[config.mk]
export PLATFORM = ihp-sg13g2
export DESIGN_NAME = pkt_framer_tx
export DESIGN_NICKNAME = d
export VERILOG_FILES = /design/src/rtl/pkt_pkg.sv /design/src/rtl/pkt_payload_buf.sv /design/src/rtl/pkt_framer_tx.sv
export SDC_FILE = /design/constraint.sdc
export NUM_CORES = 1
export LEC_CHECK = 0
export BUFFER_PORTS_ARGS = -buffer_cell sg13g2_buf_2
export CAP_MARGIN = 5
export CELL_PAD_IN_SITES_DETAIL_PLACEMENT = 1
export CELL_PAD_IN_SITES_GLOBAL_PLACEMENT = 2
export CORE_MARGIN = 20
export CORE_UTILIZATION = 48
export DETAILED_ROUTE_END_ITERATION = 6
export PLACE_DENSITY_LB_ADDON = 0.1
export SLEW_MARGIN = 20
export SYNTH_ARGS = -nofsm -noshare
export SYNTH_HDL_FRONTEND = slang
export SYNTH_SLANG_ARGS = --single-unit
[constraint.sdc]
create_clock -name clk -period 3.5 [get_ports clk]
set_clock_uncertainty 0.1 [all_clocks]
set_input_delay 0.7 -clock clk [delete_from_list [all_inputs] [get_ports clk]]
set_output_delay 0.7 -clock clk [all_outputs]
set_load 0.03 [all_outputs]
[src/rtl/pkt_pkg.sv]
// Shared definitions for the packet TX framer and the receive-side sync detector.
package pkt_pkg;

  typedef enum logic [2:0] {
    ST_IDLE,
    ST_PREAMBLE,
    ST_SYNC,
    ST_PAYLOAD,
    ST_TAIL
  } tx_state_e;

  localparam int unsigned PKT_PREAMBLE_BITS = 8;
  localparam int unsigned PKT_SYNC_BITS     = 16;
  localparam logic [15:0] PKT_SYNC_WORD     = 16'hD391;
  // 8 bytes matches the 64-bit receive packet register
  localparam int unsigned PKT_PAYLOAD_BYTES = 8;

  function automatic int unsigned max3(input int unsigned a, input int unsigned b,
                                       input int unsigned c);
    int unsigned m;
    m = (a > b) ? a : b;
    return (m > c) ? m : c;
  endfunction

endpackage

[src/rtl/pkt_payload_buf.sv]
// Payload register file: byte-wide write port, single-bit read port.
module pkt_payload_buf #(
  parameter int unsigned PAYLOAD_BYTES = 8,
  parameter int unsigned IDX_W         = 3
) (
  input  logic             clk,
  input  logic             we,
  input  logic [IDX_W-1:0] idx,
  input  logic [7:0]       data,
  input  logic [IDX_W-1:0] rd_byte,
  input  logic [2:0]       rd_bit,
  output logic             rd_data
);

  // Contents are don't-care after reset, so no reset on the array.
  logic [7:0] mem [PAYLOAD_BYTES];

  always_ff @(posedge clk) begin
    if (we) mem[idx] <= data;
  end

  assign rd_data = mem[rd_byte][rd_bit];

endmodule

[src/rtl/pkt_framer_tx.sv]
// Transmit framer: buffers payload bytes, then serializes preamble, sync word
// and payload onto tx_out, one bit per sh_en strobe.
module pkt_framer_tx
  import pkt_pkg::*;
#(
  parameter int unsigned          PAYLOAD_BYTES = PKT_PAYLOAD_BYTES,
  parameter int unsigned          PREAMBLE_BITS = PKT_PREAMBLE_BITS,
  parameter int unsigned          SYNC_BITS     = PKT_SYNC_BITS,
  parameter logic [SYNC_BITS-1:0] SYNC_WORD     = SYNC_BITS'(PKT_SYNC_WORD)
) (
  input  logic       clk,
  input  logic       rst,
  input  logic       sh_en,
  input  logic       byte_valid,
  input  logic [7:0] byte_data,
  output logic       byte_ready,
  input  logic       start,
  input  logic       abort,
  output logic       tx_out,
  output logic       busy,
  output logic       tx_done,
  output logic       err
);

  localparam int unsigned BC_W  = $clog2(max3(PREAMBLE_BITS, SYNC_BITS, 8 * PAYLOAD_BYTES) + 1);
  localparam int unsigned WR_W  = $clog2(PAYLOAD_BYTES + 1);
  localparam int unsigned IDX_W = (PAYLOAD_BYTES > 1) ? $clog2(PAYLOAD_BYTES) : 1;

  localparam logic [BC_W-1:0] PRE_LAST  = BC_W'(PREAMBLE_BITS - 1);
  localparam logic [BC_W-1:0] SYNC_LAST = BC_W'(SYNC_BITS - 1);
  localparam logic [BC_W-1:0] PAY_LAST  = BC_W'(8 * PAYLOAD_BYTES - 1);
  localparam logic [WR_W-1:0] WR_FULL   = WR_W'(PAYLOAD_BYTES);

  tx_state_e            state, state_d;
  logic [WR_W-1:0]      wr_idx, wr_idx_d;
  logic [BC_W-1:0]      bit_cnt, bit_cnt_d;
  logic                 tx_out_d, tx_done_d, err_d;
  logic                 buf_we, start_ok, pay_bit;
  logic [SYNC_BITS-1:0] sync_sh;

  assign byte_ready = (state == ST_IDLE) && (wr_idx < WR_FULL);
  assign sync_sh    = SYNC_WORD << bit_cnt;

  pkt_payload_buf #(
    .PAYLOAD_BYTES(PAYLOAD_BYTES),
    .IDX_W        (IDX_W)
  ) u_buf (
    .clk    (clk),
    .we     (buf_we),
    .idx    (IDX_W'(wr_idx)),
    .data   (byte_data),
    .rd_byte(IDX_W'(bit_cnt >> 3)),
    .rd_bit (~bit_cnt[2:0]),
    .rd_data(pay_bit)
  );

  always_comb begin
    state_d   = state;
    wr_idx_d  = wr_idx;
    bit_cnt_d = bit_cnt;
    tx_out_d  = tx_out;
    tx_done_d = 1'b0;
    err_d     = 1'b0;
    buf_we    = 1'b0;
    // Judged on the pre-write wr_idx: a write that fills the buffer cannot
    // enable a start in the same cycle.
    start_ok  = (state == ST_IDLE) && (wr_idx == WR_FULL);

    if (abort) begin
      state_d   = ST_IDLE;
      wr_idx_d  = '0;
      bit_cnt_d = '0;
      tx_out_d  = 1'b0;
    end else begin
      if (byte_valid) begin
        if (byte_ready) begin
          buf_we   = 1'b1;
          wr_idx_d = wr_idx + 1'b1;
        end else begin
          err_d = 1'b1;
        end
      end

      if (start) begin
        if (start_ok) begin
          state_d   = ST_PREAMBLE;
          bit_cnt_d = '0;
        end else begin
          err_d = 1'b1;
        end
      end

      if (sh_en) begin
        case (state)
          ST_PREAMBLE: begin
            tx_out_d = ~bit_cnt[0];
            if (bit_cnt == PRE_LAST) begin
              state_d   = ST_SYNC;
              bit_cnt_d = '0;
            end else begin
              bit_cnt_d = bit_cnt + 1'b1;
            end
          end
          ST_SYNC: begin
            tx_out_d = sync_sh[SYNC_BITS-1];
            if (bit_cnt == SYNC_LAST) begin
              state_d   = ST_PAYLOAD;
              bit_cnt_d = '0;
            end else begin
              bit_cnt_d = bit_cnt + 1'b1;
            end
          end
          ST_PAYLOAD: begin
            tx_out_d = pay_bit;
            if (bit_cnt == PAY_LAST) begin
              state_d   = ST_TAIL;
              bit_cnt_d = '0;
            end else begin
              bit_cnt_d = bit_cnt + 1'b1;
            end
          end
          ST_TAIL: begin
            tx_out_d  = 1'b0;
            tx_done_d = 1'b1;
            wr_idx_d  = '0;
            state_d   = ST_IDLE;
          end
          default: ;
        endcase
      end
    end
  end

  always_ff @(posedge clk or posedge rst) begin
    if (rst) begin
      state   <= ST_IDLE;
      wr_idx  <= '0;
      bit_cnt <= '0;
      tx_out  <= 1'b0;
      busy    <= 1'b0;
      tx_done <= 1'b0;
      err     <= 1'b0;
    end else begin
      state   <= state_d;
      wr_idx  <= wr_idx_d;
      bit_cnt <= bit_cnt_d;
      tx_out  <= tx_out_d;
      busy    <= (state_d != ST_IDLE);
      tx_done <= tx_done_d;
      err     <= err_d;
    end
  end

endmodule
==> Flow_metrics.wiki, run 1 <==
{| class="wikitable"
! Metric !! Value
|-
| Outcome || finished, violations left
|-
| Violations in the final reports || max-fanout violations
|-
| Type of the most critical hold path || flop to flop
|-
| Ys flop type || sg13g2_dfrbpq_1
|-
| Count of mapped cells out of synthesis || 332
|-
| Routability congestion estimate from global placement || 0.462
|-
| Starting density of the core || 0.494
|-
| Number of register bits inferred by synthesis || 82
|-
| Setup crit start || bit_cnt[5]
|-
| Critical path arrival || about 2.1 ns
|-
| Worst Hold Depth || 2
|-
| Number of placement rows || 32
|-
| Reg2Reg Launch Point || bit_cnt[5]
|-
| Area share of the largest cell type after synthesis || 0.543
|-
| DRC violations left || 0
|-
| CTS tree || done
|-
| Number of failing hold endpoints at the final stage || 0
|-
| Dpl hpwl || 9.55 mm
|-
| Critical path start-end classification || flop to flop
|-
| Clock buffers created by TritonCTS || 17
|-
| Utilization after layout || 0.562
|-
| Number of tap instances || 0
|-
| Die Ht || 164 um
|-
| Hold buffer count at CTS || 0
|-
| Worst R2R Path Depth || 8
|-
| Library cells used by synthesis || 34
|-
| Leakage power figure || 0.417 uW
|-
| H-tree depth || 4
|-
| Synthesized cell area || 0.00740 mm^2
|-
| Max-slew violation count || 0
|-
| Global-route wire length before repair || 20.8 mm
|-
| Highest attainable clock frequency || 0.497 GHz
|-
| Detailed-route vias per instance || slightly above 6
|-
| Slew HR || 0.753
|-
| Number of max-fanout violations in the final report || 1
|-
| Max clock buf depth || 2
|-
| Final cycle utilization of the critical path || 0.575
|-
| Via count of the first global-routing pass || 3048
|-
| Post-route setup TNS || 0 ns
|-
| Post-CTS setup repair buffer count || 0
|-
| Chip Width || around 160 um
|-
| Warnings from Yosys || 1
|-
| Wire length per cell after detailed routing || slightly below 30 um
|-
| Commonest cells post-synth || 82 x sg13g2_dfrbpq_1, 68 x sg13g2_mux2_1, 18 x sg13g2_nor2_1
|-
| Fraction of layout instances using a drive strength above 1 || 0.0952
|-
| Core Area || 0.0150 mm^2
|-
| Via total after detailed routing || ~2700
|-
| Number of antenna-violating nets in the routed design || 0
|-
| Antenna fix cells || 0
|-
| Number of antenna violations at the first check in global routing || 0
|-
| Share of synthesized area occupied by flip-flops and latches || 0.543
|-
| CP Max Fanout || 8
|-
| Register-to-register setup slack || 1.49 ns
|-
| Avg Synthesized Cell Area || 22.3 um^2
|-
| Post-CTS sizing || 0
|-
| Setup repair after global routing missed its margin || false
|-
| Final WL || 13.0 mm
|-
| DR pass1 iterations || 4
|-
| IR Drop Worst-Case VDD || 5.58 mV
|-
| Number of I/O pins || 19
|-
| Min Clock Period, post-route || 2.01 ns
|-
| Gr usage total || 0.0699
|-
| Clock slew at the register clock pins of the worst setup and hold paths || 0.03 ns
|-
| Layout Area Growth over Synthesis || 13.6%
|-
| Cell with the most instances after synthesis || sg13g2_dfrbpq_1
|-
| Sort of element at the start of the critical path || flop
|-
| Die footprint || 0.0270 mm^2
|-
| MaxCap Viol Count || 0
|-
| Crit path to || tx_out
|-
| Critical path capture point type || flop
|-
| Count of buffers inserted at the top-level ports || 18
|-
| Clock insertion delay at the later pin of the skew report || 0.33 ns
|-
| P per Cell Area || 271 mW/mm^2
|-
| Total overflow reported by the global router || 0
|-
| Layout Nets || approximately 440
|-
| Cells taking the most area after synthesis || sg13g2_dfrbpq_1 54%, sg13g2_mux2_1 17%, sg13g2_mux4_1 7.7%
|-
| Largest net degree at the start of global routing || 17
|-
| Violation count after the first detailed-route iteration || between 100 and 150
|-
| Transition at the pin with the smallest max-transition slack || 0.619 ns
|-
| End of the worst register-to-register path || tx_out
|-
| Library cell used as clock root buffer || sg13g2_buf_4
|-
| # clock sinks || 82
|-
| Endpoints failing setup || 0
|-
| Required time worst endpoint || roughly 3.6 ns
|-
| Synth area leader || sg13g2_dfrbpq_1
|}
## stage by stage
step | setup slack [ns] | std cells | power (uW) | area, um^2 | hold slack, ns
3_5_place_dp | 1.28 | 410 | 1690 | 7950 | 0.207
6_report | 1.49 | 441 | 2280 | 8420 | 0.207
2_1_floorplan | 1.83 | 395 | 1630 | 7860 | 0.199
5_1_grt | 1.35 | 441 | 2360 | 8420 | 0.229
4_1_cts | 1.47 | 441 | 2300 | 8420 | 0.217
3_3_place_gp | 1.37 | 410 | 1680 | 7950 | 0.199
## sequential cells by signal (all words and copies together) (netlist names)
name,cells
u_buf.mem,64
state,3
tx_out,1
err,1
bit_cnt,7
wr_idx,4
tx_done,1
busy,1
## routing by layer
layer	vias up	wire (um)	global-route usage
Metal1	1415	-	-
Metal2	1263	6950	0.170
Metal3	26	5950	0.116
Metal4	0	123	0
Metal5	-	0	0
## cell type report
cell class | instances | area (um^2)
Multi-Input combinational cell | 214 | 3100
Inverter | 15 | 83.5
Tie cell | 64 | 464
Fill cell | 917 | 6560
Clock buffer | 17 | 392
Clock inverter | 14 | 76.2
Sequential cell | 82 | 4020
Timing Repair Buffer | 35 | 287
## logic make-up (layout without fill, tap and decap cells)
| logic type | count (synthesis) | in the layout | share of synthesized area |
|---|---|---|---|
| xor gates and xnor gates | 9 | 9 | 0.0176 |
| AOI/OAI and AO/OA | 27 | 27 | 0.0350 |
| muxes | 83 | 83 | 0.244 |
| other | 1 | 64 | 0.000980 |
| DFF | 82 | 82 | 0.543 |
| and+or+nand+nor | 95 | 95 | 0.122 |
| buffers and inverters | 35 | 81 | 0.0385 |
## worst max-delay path, cell delays in order, from the launching register on
cell	delay, ns
sg13g2_dfrbpq_1	0.30
sg13g2_buf_1	0.27
sg13g2_buf_1	0.27
sg13g2_mux4_1	0.24
sg13g2_nor3_1	0.05
sg13g2_or4_1	0.21
sg13g2_nor4_1	0.17
sg13g2_a21oi_1	0.11
sg13g2_nor4_1	0.14
## cells in the final DEF (no fill, tap or decap), types with 4 or more instances in the layout
cell / n
sg13g2_a21oi_1: 14
sg13g2_buf_1: 17
sg13g2_buf_2: 18
sg13g2_buf_8: 16
sg13g2_dfrbpq_1: 82
sg13g2_inv_1: 28
sg13g2_mux2_1: 68
sg13g2_mux4_1: 15
sg13g2_nand2_1: 10
sg13g2_nand2b_1: 8
sg13g2_nand3_1: 12
sg13g2_nand4_1: 5
sg13g2_nor2_1: 18
sg13g2_nor2b_1: 4
sg13g2_nor3_1: 10
sg13g2_nor4_1: 9
sg13g2_o21ai_1: 9
sg13g2_or2_1: 4
sg13g2_tiehi: 64
sg13g2_xnor2_1: 6
## how the worst min path moves through the flow
stage               slack [ns]       startpoint               to
floorplan                 0.20  u_buf.mem[7][7]  u_buf.mem[7][7]
global placement          0.20           tx_out           tx_out
detailed placement        0.21           tx_out           tx_out
CTS                       0.22           tx_out           tx_out
global route              0.23  u_buf.mem[0][6]  u_buf.mem[0][6]
finish                    0.21           tx_out           tx_out
## power by group
group | internal (uW) | switching, uW | total [uW]
sequential | 1440 | 47.9 | 1490
combinational | 121 | 65.1 | 186
clock | 356 | 251 | 608
No activity file was read; power rests on OpenSTA's default activity.
==> run 2: changes to the inputs <==
--- a/config.mk
+++ b/config.mk
@@ -5,12 +5,13 @@
 export SDC_FILE = /design/constraint.sdc
 export NUM_CORES = 1
 export LEC_CHECK = 0
+export ABC_AREA = 1
 export BUFFER_PORTS_ARGS = -buffer_cell sg13g2_buf_2
 export CAP_MARGIN = 5
 export CELL_PAD_IN_SITES_DETAIL_PLACEMENT = 1
 export CELL_PAD_IN_SITES_GLOBAL_PLACEMENT = 2
 export CORE_MARGIN = 20
-export CORE_UTILIZATION = 48
+export CORE_UTILIZATION = 40
 export DETAILED_ROUTE_END_ITERATION = 6
 export PLACE_DENSITY_LB_ADDON = 0.1
 export SLEW_MARGIN = 20
==> constraint.sdc (replaced) <==
create_clock -name clk -period 2 [get_ports clk]
set_clock_uncertainty 0.1 [all_clocks]
set_input_delay 0.4 -clock clk [delete_from_list [all_inputs] [get_ports clk]]
set_output_delay 0.4 -clock clk [all_outputs]
set_load 0.03 [all_outputs]
==> run 2 against run 1 <==
  * The flow still finishes with violations (max-fanout violations)
  * Routed wire length up 24%
  * Global-route usage up 0.19 points
  * Via count up 36%
  * Critical endpoint is now u_buf.mem[6][3]
  * Highest routed layer unchanged
==> Flow_metrics.wiki, run 2 <==
{| class="wikitable"
! Metric !! Value
|-
| Die Ht || 180 um (was 164 um)
|-
| Post-CTS sizing || 0 (unchanged)
|-
| DRC violations left || 0 (unchanged)
|-
| Critical path arrival || 1.69 ns (was 2.10 ns)
|-
| Ys flop type || sg13g2_dfrbpq_1 (unchanged)
|-
| Internal power contribution || 3800 uW (was 1920 uW)
|-
| Reg2Reg Launch Point || state[0] (was bit_cnt[5])
|-
| Metal3 capacity usage during global routing || 0.122 (was 0.116)
|-
| Worst setup slack after layout || 0.379 ns (was 1.49 ns)
|-
| Net switching power figure || 789 uW (was 364 uW)
|-
| Violation count after the first detailed-route iteration || 121 (was 123)
|-
| Die footprint || 0.0324 mm^2 (was 0.0270 mm^2)
|-
| IR Drop Worst-Case VDD || 15.8 mV (was 5.58 mV)
|-
| Switch share || 0.172 (was 0.159)
|-
| Type of the most critical hold path || input pin to flop (was flop to flop)
|-
| Max-slew violation count || 0 (unchanged)
|-
| Global-route Metal4 utilization || 0 (unchanged)
|-
| Synthesized cell area || 0.00783 mm^2 (was 0.00740 mm^2)
|-
| Worst R2R Path Depth || 8 (unchanged)
|-
| Cell with the most instances after synthesis || sg13g2_nand2_1 (was sg13g2_dfrbpq_1)
|-
| Register-to-register setup slack || 0.38 ns (was 1.49 ns)
|-
| Via count of the first global-routing pass || 3989 (was 3048)
|-
| Final WL || 16.2 mm (was 13.0 mm)
|-
| Hold buffer count at CTS || 0 (unchanged)
|-
| Post-route setup TNS || 0 ns (unchanged)
|-
| Chip Width || 180 um (was 164 um)
|-
| Number of tap instances || 0 (unchanged)
|-
| Highest attainable clock frequency || 0.617 GHz (was 0.497 GHz)
|-
| Fraction of layout instances using a drive strength above 1 || 0.0927 (was 0.0952)
|-
| Final cycle utilization of the critical path || 0.810 (was 0.575)
|-
| Share of synthesized area occupied by flip-flops and latches || 0.513 (was 0.543)
|-
| Antenna fix cells || 0 (unchanged)
|-
| Flip-flop count of the largest register after layout || 64 (unchanged)
|-
| Count of mapped cells out of synthesis || 529 (was 332)
|-
| DR pass1 iterations || 4 (unchanged)
|-
| Number of max-fanout violations in the final report || 1 (unchanged)
|-
| Setup crit start || state[0] (was bit_cnt[5])
|-
| End of the worst register-to-register path || u_buf.mem[6][3] (was tx_out)
|-
| Sort of element at the start of the critical path || flop (unchanged)
|-
| Global routing Metal2 resource utilization || 0.171 (was 0.170)
|-
| Dpl hpwl || 12.4 mm (was 9.55 mm)
|-
| Dpl ws || 0.340 ns (was 1.28 ns)
|-
| Number of antenna-violating nets in the routed design || 0 (unchanged)
|-
| Count of buffers inserted at the top-level ports || 18 (unchanged)
|-
| Global-route wire length before repair || 25.8 mm (was 20.8 mm)
|-
| Number of antenna violations at the first check in global routing || 0 (unchanged)
|-
| Leakage power figure || 0.590 uW (was 0.417 uW)
|-
| Clock slew at the register clock pins of the worst setup and hold paths || 0.03 ns (about the same)
|-
| CTS tree || done (unchanged)
|-
| Required time worst endpoint || 2.06 ns (was 3.59 ns)
|-
| Biggest regs || u_buf.mem x64, bit_cnt x7, wr_idx x4 (unchanged)
|-
| Critical path start-end classification || flop to flop (unchanged)
|-
| Gr usage total || 0.0718 (was 0.0699)
|-
| Portion of total power attributed to combinational logic || 0.065 (was 0.081)
|-
| # clock sinks || 82 (unchanged)
|-
| Violations in the final reports || max-fanout violations (unchanged)
|-
| Register with the most flip-flops || u_buf.mem (unchanged)
|-
| Total overflow reported by the global router || 0 (unchanged)
|-
| Clock buffers created by TritonCTS || 17 (unchanged)
|-
| CP Max Fanout || 7 (was 8)
|-
| Synth area leader || sg13g2_dfrbpq_1 (unchanged)
|-
| P per Cell Area || 495 mW/mm^2 (was 271 mW/mm^2)
|-
| Power share of the sequential group || 0.547 (was 0.652)
|-
| Final worst hold slack || 0.174 ns (was 0.207 ns)
|-
| Detailed-route vias per instance || 5.59 (was 6.13)
|-
| Number of placement rows || 36 (was 32)
|-
| Setup repair after global routing missed its margin || false (unchanged)
|-
| Commonest cells post-synth || 113 x sg13g2_nand2_1, 82 x sg13g2_dfrbpq_1, 71 x sg13g2_o21ai_1 (was 82 x sg13g2_dfrbpq_1, 68 x sg13g2_mux2_1, 18 x sg13g2_nor2_1)
|-
| Most common library cell in the layout ignoring fill and taps || sg13g2_nand2_1 (was sg13g2_dfrbpq_1)
|-
| Via total after detailed routing || 3679 (was 2704)
|-
| Max clock buf depth || 2 (unchanged)
|-
| Core Area || 0.0190 mm^2 (was 0.0150 mm^2)
|-
| Clock insertion delay at the later pin of the skew report || 0.29 ns (was 0.33 ns)
|-
| Crit path to || u_buf.mem[6][3] (was tx_out)
|-
| Largest net degree at the start of global routing || 17 (unchanged)
|-
| Number of failing hold endpoints at the final stage || 0 (unchanged)
|-
| Cells taking the most area after synthesis || sg13g2_dfrbpq_1 51%, sg13g2_nand2_1 10%, sg13g2_o21ai_1 8.2% (was sg13g2_dfrbpq_1 54%, sg13g2_mux2_1 17%, sg13g2_mux4_1 7.7%)
|-
| Starting density of the core || 0.412 (was 0.494)
|-
| Layout Area Growth over Synthesis || 18.3% (was 13.6%)
|-
| Most used cells in the layout excluding fill and tap cells || 113 x sg13g2_nand2_1, 82 x sg13g2_dfrbpq_1, 71 x sg13g2_o21ai_1 (was 82 x sg13g2_dfrbpq_1, 68 x sg13g2_mux2_1, 64 x sg13g2_tiehi)
|-
| Number of register bits inferred by synthesis || 82 (unchanged)
|-
| Number of I/O pins || 19 (unchanged)
|-
| MaxCap Viol Count || 0 (unchanged)
|-
| Min Clock Period, post-route || 1.62 ns (was 2.01 ns)
|-
| Area share of the largest cell type after synthesis || 0.513 (was 0.543)
|-
| Post-CTS setup repair buffer count || 0 (unchanged)
|-
| Overall power consumption || 4590 uW (was 2280 uW)
|-
| Clk network pwr share || 0.387 (was 0.266)
|-
| Transition at the pin with the smallest max-transition slack || 0.349 ns (was 0.619 ns)
|-
| H-tree depth || 4 (unchanged)
|-
| Routability congestion estimate from global placement || 0.488 (was 0.462)
|-
| Avg Synthesized Cell Area || 14.8 um^2 (was 22.3 um^2)
|-
| Outcome || finished, violations left (unchanged)
|-
| Warnings from Yosys || 1 (unchanged)
|-
| Layout Nets || 660 (was 443)
|-
| Slew HR || 0.861 (was 0.753)
|-
| Layer with the highest usage after global routing || Metal2 (unchanged)
|-
| Critical path capture point type || flop (unchanged)
|-
| Wire length per cell after detailed routing || 24.6 um (was 29.5 um)
|-
| Library cell used as clock root buffer || sg13g2_buf_8 (was sg13g2_buf_4)
|-
| Endpoints failing setup || 0 (unchanged)
|-
| Library cells used by synthesis || 24 (was 34)
|}
==> run 2: cell types whose count changed in the layout (fill, tap and decap cells not counted), sizes merged, moves of 10 or more <==
cell,previous run,this run
buf,52,76
nor4,10,0
nand3,12,51
nand2b,8,45
mux4,15,0
nand2,11,125
mux2,68,0
o21ai,9,71
nor2,19,31
inv,29,65
==> run 2: cell families (layout without fill, tap and decap cells) <==
kind of cell	after synthesis	in the layout	share of synthesized area
buffers and inverters	75	141	0.0779
DFF	82	82	0.513
and+or+nand+nor	277	277	0.296
other	1	64	0.000927
AOI/OAI and AO/OA	94	94	0.112
==> run 2: metal layers <==
layer	routed length, um	vias up
Metal1	-	1955
Metal2	8490	1689
Metal3	7500	35
Metal4	219	0
Metal5	0	-
==> run 2: through the flow <==
step            util  instances  instance area [um^2]
6_report       0.487        658                  9260
5_1_grt        0.487        658                  9260
3_5_place_dp   0.444        627                  8430
2_1_floorplan      -        592                  8280
4_1_cts        0.487        658                  9260
3_3_place_gp   0.444        627                  8430
==> run 2: critical path, cell delays in order (launching register included) <==
cell             delay [ns]
sg13g2_dfrbpq_1        0.21
sg13g2_nor2_2          0.11
sg13g2_inv_2           0.05
sg13g2_nor3_2          0.11
sg13g2_nand2_2         0.09
sg13g2_nor3_2          0.18
sg13g2_nand2b_1        0.33
sg13g2_buf_1           0.21
sg13g2_o21ai_1         0.10
==> run 2: how the worst min path moves through the flow <==
stage | to | from | cells past startpoint
6_report | err | abort | 2
5_1_grt | err | abort | 2
4_1_cts | err | abort | 2
3_5_place_dp | u_buf.mem[0][0] | u_buf.mem[0][0] | 2
3_3_place_gp | u_buf.mem[2][6] | u_buf.mem[2][6] | 2
2_1_floorplan | u_buf.mem[5][6] | u_buf.mem[5][6] | 2
==> run 2: cell type report <==
cell class / instances / area (um^2)
Clock buffer: 17 / 749
Clock inverter: 14 / 76.2
Fill cell: 1358 / 9750
Inverter: 51 / 296
Multi-Input combinational cell: 371 / 3190
Sequential cell: 82 / 4020
Tie cell: 64 / 464
Timing Repair Buffer: 59 / 461
==> run 2: power by group through the flow <==
stage,registers (uW),clock network (uW),logic (uW)
global placement,2530,0,289
CTS,2510,1810,301
global route,2520,1870,346
floorplan,2510,0,225
detailed placement,2530,0,298
finish,2510,1780,300
==> run 3: changes to the inputs <==
--- a/config.mk
+++ b/config.mk
@@ -11,7 +11,7 @@
 export CELL_PAD_IN_SITES_DETAIL_PLACEMENT = 1
 export CELL_PAD_IN_SITES_GLOBAL_PLACEMENT = 2
 export CORE_MARGIN = 20
-export CORE_UTILIZATION = 40
+export CORE_UTILIZATION = 36
 export DETAILED_ROUTE_END_ITERATION = 6
 export PLACE_DENSITY_LB_ADDON = 0.1
 export SLEW_MARGIN = 20
==> constraint.sdc (replaced) <==
create_clock -name clk -period 1.35 [get_ports clk]
set_clock_uncertainty 0.1 [all_clocks]
set_input_delay 0.27 -clock clk [delete_from_list [all_inputs] [get_ports clk]]
set_output_delay 0.27 -clock clk [all_outputs]
set_load 0.03 [all_outputs]
==> run 3 against run 2 <==
  * First-iteration DRC count is 36% higher
  * Via count up 2.8%
  * Non-clock buffer count grew 40
  * Critical path depth increased by 2
  * Sequential share of layout area decreased by 2.9 points
  * Sequential power up 48%
  * Die area up 8.6%
  * Combinational power up 49%
  * Routed wire length grew 4.5%
  * Design area increased by 7.3%
  * The run still ends with max-fanout violations unresolved
  * Register-to-register slack lost 0.36 ns
  * Setup slack worse by 0.36 ns
==> Flow_metrics.wiki, run 3 (synthesis gave the netlist of run 2 again) <==
{| class="wikitable"
! Metric !! Value
|-
| Number of tap instances || 0 (unchanged)
|-
| DR pass1 iterations || 4 (unchanged)
|-
| Max-slew violation count || 0 (unchanged)
|-
| Slew HR || 0.902 (was 0.861)
|-
| Biggest regs || u_buf.mem x64, bit_cnt x7, wr_idx x4 (unchanged)
|-
| Number of antenna violations at the first check in global routing || 0 (unchanged)
|-
| Clock slew at the register clock pins of the worst setup and hold paths || 0.03 ns (about the same)
|-
| Sort of element at the start of the critical path || flop (unchanged)
|-
| Most used cells in the layout excluding fill and tap cells || 112 x sg13g2_nand2_1, 78 x sg13g2_dfrbpq_1, 71 x sg13g2_o21ai_1 (was 113 x sg13g2_nand2_1, 82 x sg13g2_dfrbpq_1, 71 x sg13g2_o21ai_1)
|-
| Routability congestion estimate from global placement || 0.484 (was 0.488)
|-
| Outcome || finished, violations left (unchanged)
|-
| Chip Width || 187 um (was 180 um)
|-
| Clock buffers created by TritonCTS || 17 (unchanged)
|-
| Violation count after the first detailed-route iteration || 164 (was 121)
|-
| Most common library cell in the layout ignoring fill and taps || sg13g2_nand2_1 (unchanged)
|-
| Flip-flop count of the largest register after layout || 64 (unchanged)
|-
| Buffers plus inverters on the worst setup path || 4 (was 2)
|-
| Wire length on Metal3 || 7.48 mm (was 7.50 mm)
|-
| Required time worst endpoint || 1.41 ns (was 2.06 ns)
|-
| Via total after detailed routing || 3781 (was 3679)
|-
| Top routing layer used || Metal4 (unchanged)
|-
| Register with the most flip-flops || u_buf.mem (unchanged)
|-
| Total overflow reported by the global router || 0 (unchanged)
|-
| Critical path arrival || 1.40 ns (was 1.69 ns)
|-
| Critical path start-end classification || flop to flop (unchanged)
|-
| Antenna fix cells || 0 (unchanged)
|-
| Final cycle utilization of the critical path || 0.988 (was 0.810)
|-
| Max clock buf depth || 2 (unchanged)
|-
| Post-route setup TNS || 0 ns (unchanged)
|-
| Starting density of the core || 0.371 (was 0.412)
|-
| Setup repair after global routing missed its margin || true (was false)
|-
| Number of antenna-violating nets in the routed design || 0 (unchanged)
|-
| Fraction of layout instances using a drive strength above 1 || 0.159 (was 0.0927)
|-
| Global-route wire length before repair || 26.4 mm (was 25.8 mm)
|-
| Highest attainable clock frequency || 0.750 GHz (was 0.617 GHz)
|-
| Layout Nets || 700 (was 660)
|-
| Library cell used as clock root buffer || sg13g2_buf_8 (unchanged)
|-
| Utilization after layout || 0.471 (was 0.487)
|-
| Transition at the pin with the smallest max-transition slack || 0.247 ns (was 0.349 ns)
|-
| CP Max Fanout || 8 (was 7)
|-
| IR Drop Worst-Case VDD || 22.0 mV (was 15.8 mV)
|-
| Number of max-fanout violations in the final report || 1 (unchanged)
|-
| Type of the most critical hold path || input pin to flop (unchanged)
|-
| Number of failing hold endpoints at the final stage || 0 (unchanged)
|-
| Total length of routed Metal4 wires || 214 um (was 219 um)
|-
| Routed length on Metal2 || 9.25 mm (was 8.49 mm)
|-
| Via count of the first global-routing pass || 4106 (was 3989)
|-
| CP max stage cell || sg13g2_dfrbpq_1 (was sg13g2_nand2b_1)
|-
| Violations in the final reports || max-fanout violations (unchanged)
|-
| Core Area || 0.0211 mm^2 (was 0.0190 mm^2)
|-
| Critical path capture point type || flop (unchanged)
|-
| Min Clock Period, post-route || 1.33 ns (was 1.62 ns)
|-
| P per Cell Area || 685 mW/mm^2 (was 495 mW/mm^2)
|-
| Detailed-route vias per instance || 5.42 (was 5.59)
|-
| Ordered cell list for the critical path || nor2_2, inv_2, nor3_2, nand2_2, nor3_2, buf_2, nand2_2, buf_4, buf_8, o21ai_1 (was nor2_2, inv_2, nor3_2, nand2_2, nor3_2, nand2b_1, buf_1, o21ai_1)
|-
| CTS tree || done (unchanged)
|-
| Number of I/O pins || 19 (unchanged)
|-
| Worst stage delay on the critical path || 0.20 ns (was 0.33 ns)
|-
| Gr usage total || 0.0657 (was 0.0718)
|-
| Die footprint || 0.0351 mm^2 (was 0.0324 mm^2)
|-
| Family with the most delay on the worst path || simple AND/OR/NAND/NOR gates (unchanged)
|-
| Layout Area Growth over Synthesis || 26.8% (was 18.3%)
|-
| Number of filler instances in the final layout || 1510 (was 1358)
|-
| Number of placement rows || 38 (was 36)
|-
| Largest net degree at the start of global routing || 17 (unchanged)
|-
| DRC violations left || 0 (unchanged)
|-
| Wire length per cell after detailed routing || 24.3 um (was 24.6 um)
|-
| # clock sinks || 82 (unchanged)
|-
| Final WL || 16.9 mm (was 16.2 mm)
|-
| Leakage power figure || 0.684 uW (was 0.590 uW)
|-
| Hold buffer count at CTS || 0 (unchanged)
|-
| Dpl hpwl || 13.0 mm (was 12.4 mm)
|-
| Count of buffers inserted at the top-level ports || 18 (unchanged)
|-
| Clock insertion delay at the later pin of the skew report || 0.31 ns (was 0.29 ns)
|-
| H-tree depth || 4 (unchanged)
|-
| Die Ht || 187 um (was 180 um)
|-
| Endpoints failing setup || 0 (unchanged)
|-
| MaxCap Viol Count || 0 (unchanged)
|}
run 3: cell count changes in the layout (fill, tap and decap cells not counted):
cell,change
sg13g2_nor2_2,+1
sg13g2_dfrbpq_1,-4
sg13g2_buf_4,+14
sg13g2_nor2_1,-1
sg13g2_buf_16,+1
sg13g2_buf_2,+16
sg13g2_nand2_1,-1
sg13g2_inv_2,+1
sg13g2_dfrbpq_2,+4
sg13g2_buf_1,-3
sg13g2_inv_1,-1
sg13g2_nand2_2,+1
sg13g2_buf_8,+12
run 3: routing by layer:
metal / vias to the layer above / GRT usage
Metal4: 0 / 0
Metal1: 2033 / -
Metal5: - / 0
Metal2: 1731 / 0.160
Metal3: 17 / 0.109
run 3: path summary, 6_finish.rpt:
path	to	from	cells past startpoint	slack (ns)
worst max-delay path	u_buf.mem[4][5]	state[1]	10	0.02
worst min-delay path	err	start	3	0.07
worst max register to register	u_buf.mem[4][5]	state[1]	10	0.02
worst min register to register	u_buf.mem[6][2]	u_buf.mem[6][2]	2	0.19
max in group asynchronous	bit_cnt[0]	rst	3	0.71
min in group asynchronous	err	rst	2	0.13
run 3: stage by stage:
stage,cell area (um^2),total power (uW),hold slack [ns],cells,setup WS (ns)
after floorplan,8290,4050,0.165,592,0.00487
after global placement,8790,4180,0.176,651,-0.0240
after detailed placement,8790,4200,0.179,651,-0.0403
after CTS,9670,6860,0.0542,687,-0.000157
after global routing,9930,7060,0.0721,698,-0.0718
final,9930,6800,0.0692,698,0.0160
run 3: layout make-up:
type	instances	area (um^2)	area share
clock inverters	14	76.2	0.00768
flip-flops and latches	82	4020	0.405
repair buffers	99	1120	0.112
inverters	51	298	0.0300
clock buffers	17	749	0.0755
tie cells	64	464	0.0468
multi-input cells	371	3200	0.322
run 3: repair_timing:
| item | CTS | global route |
|---|---|---|
| setup buffers | 5 | 11 |
| endpoints found under the setup margin | 18 | 36 |
| gates resized for setup | 3 | 20 |
| pin swaps | 1 | 7 |
run 3: where the power goes:
part	switching [uW]	total, uW	internal [uW]
Combinational	247	448	201
Clock	821	2630	1800
Sequential	88.7	3720	3630
Total	1160	6800	5640
run 3: worst register-to-register path, delay by kind of cell, from the launching register on:
kind / cells / stage delay [ns]
AO/OA/AOI/OAI: 1 / 0.09
AND/OR/NAND/NOR: 5 / 0.46
flip-flops: 1 / 0.20
buffers and inverters: 4 / 0.36
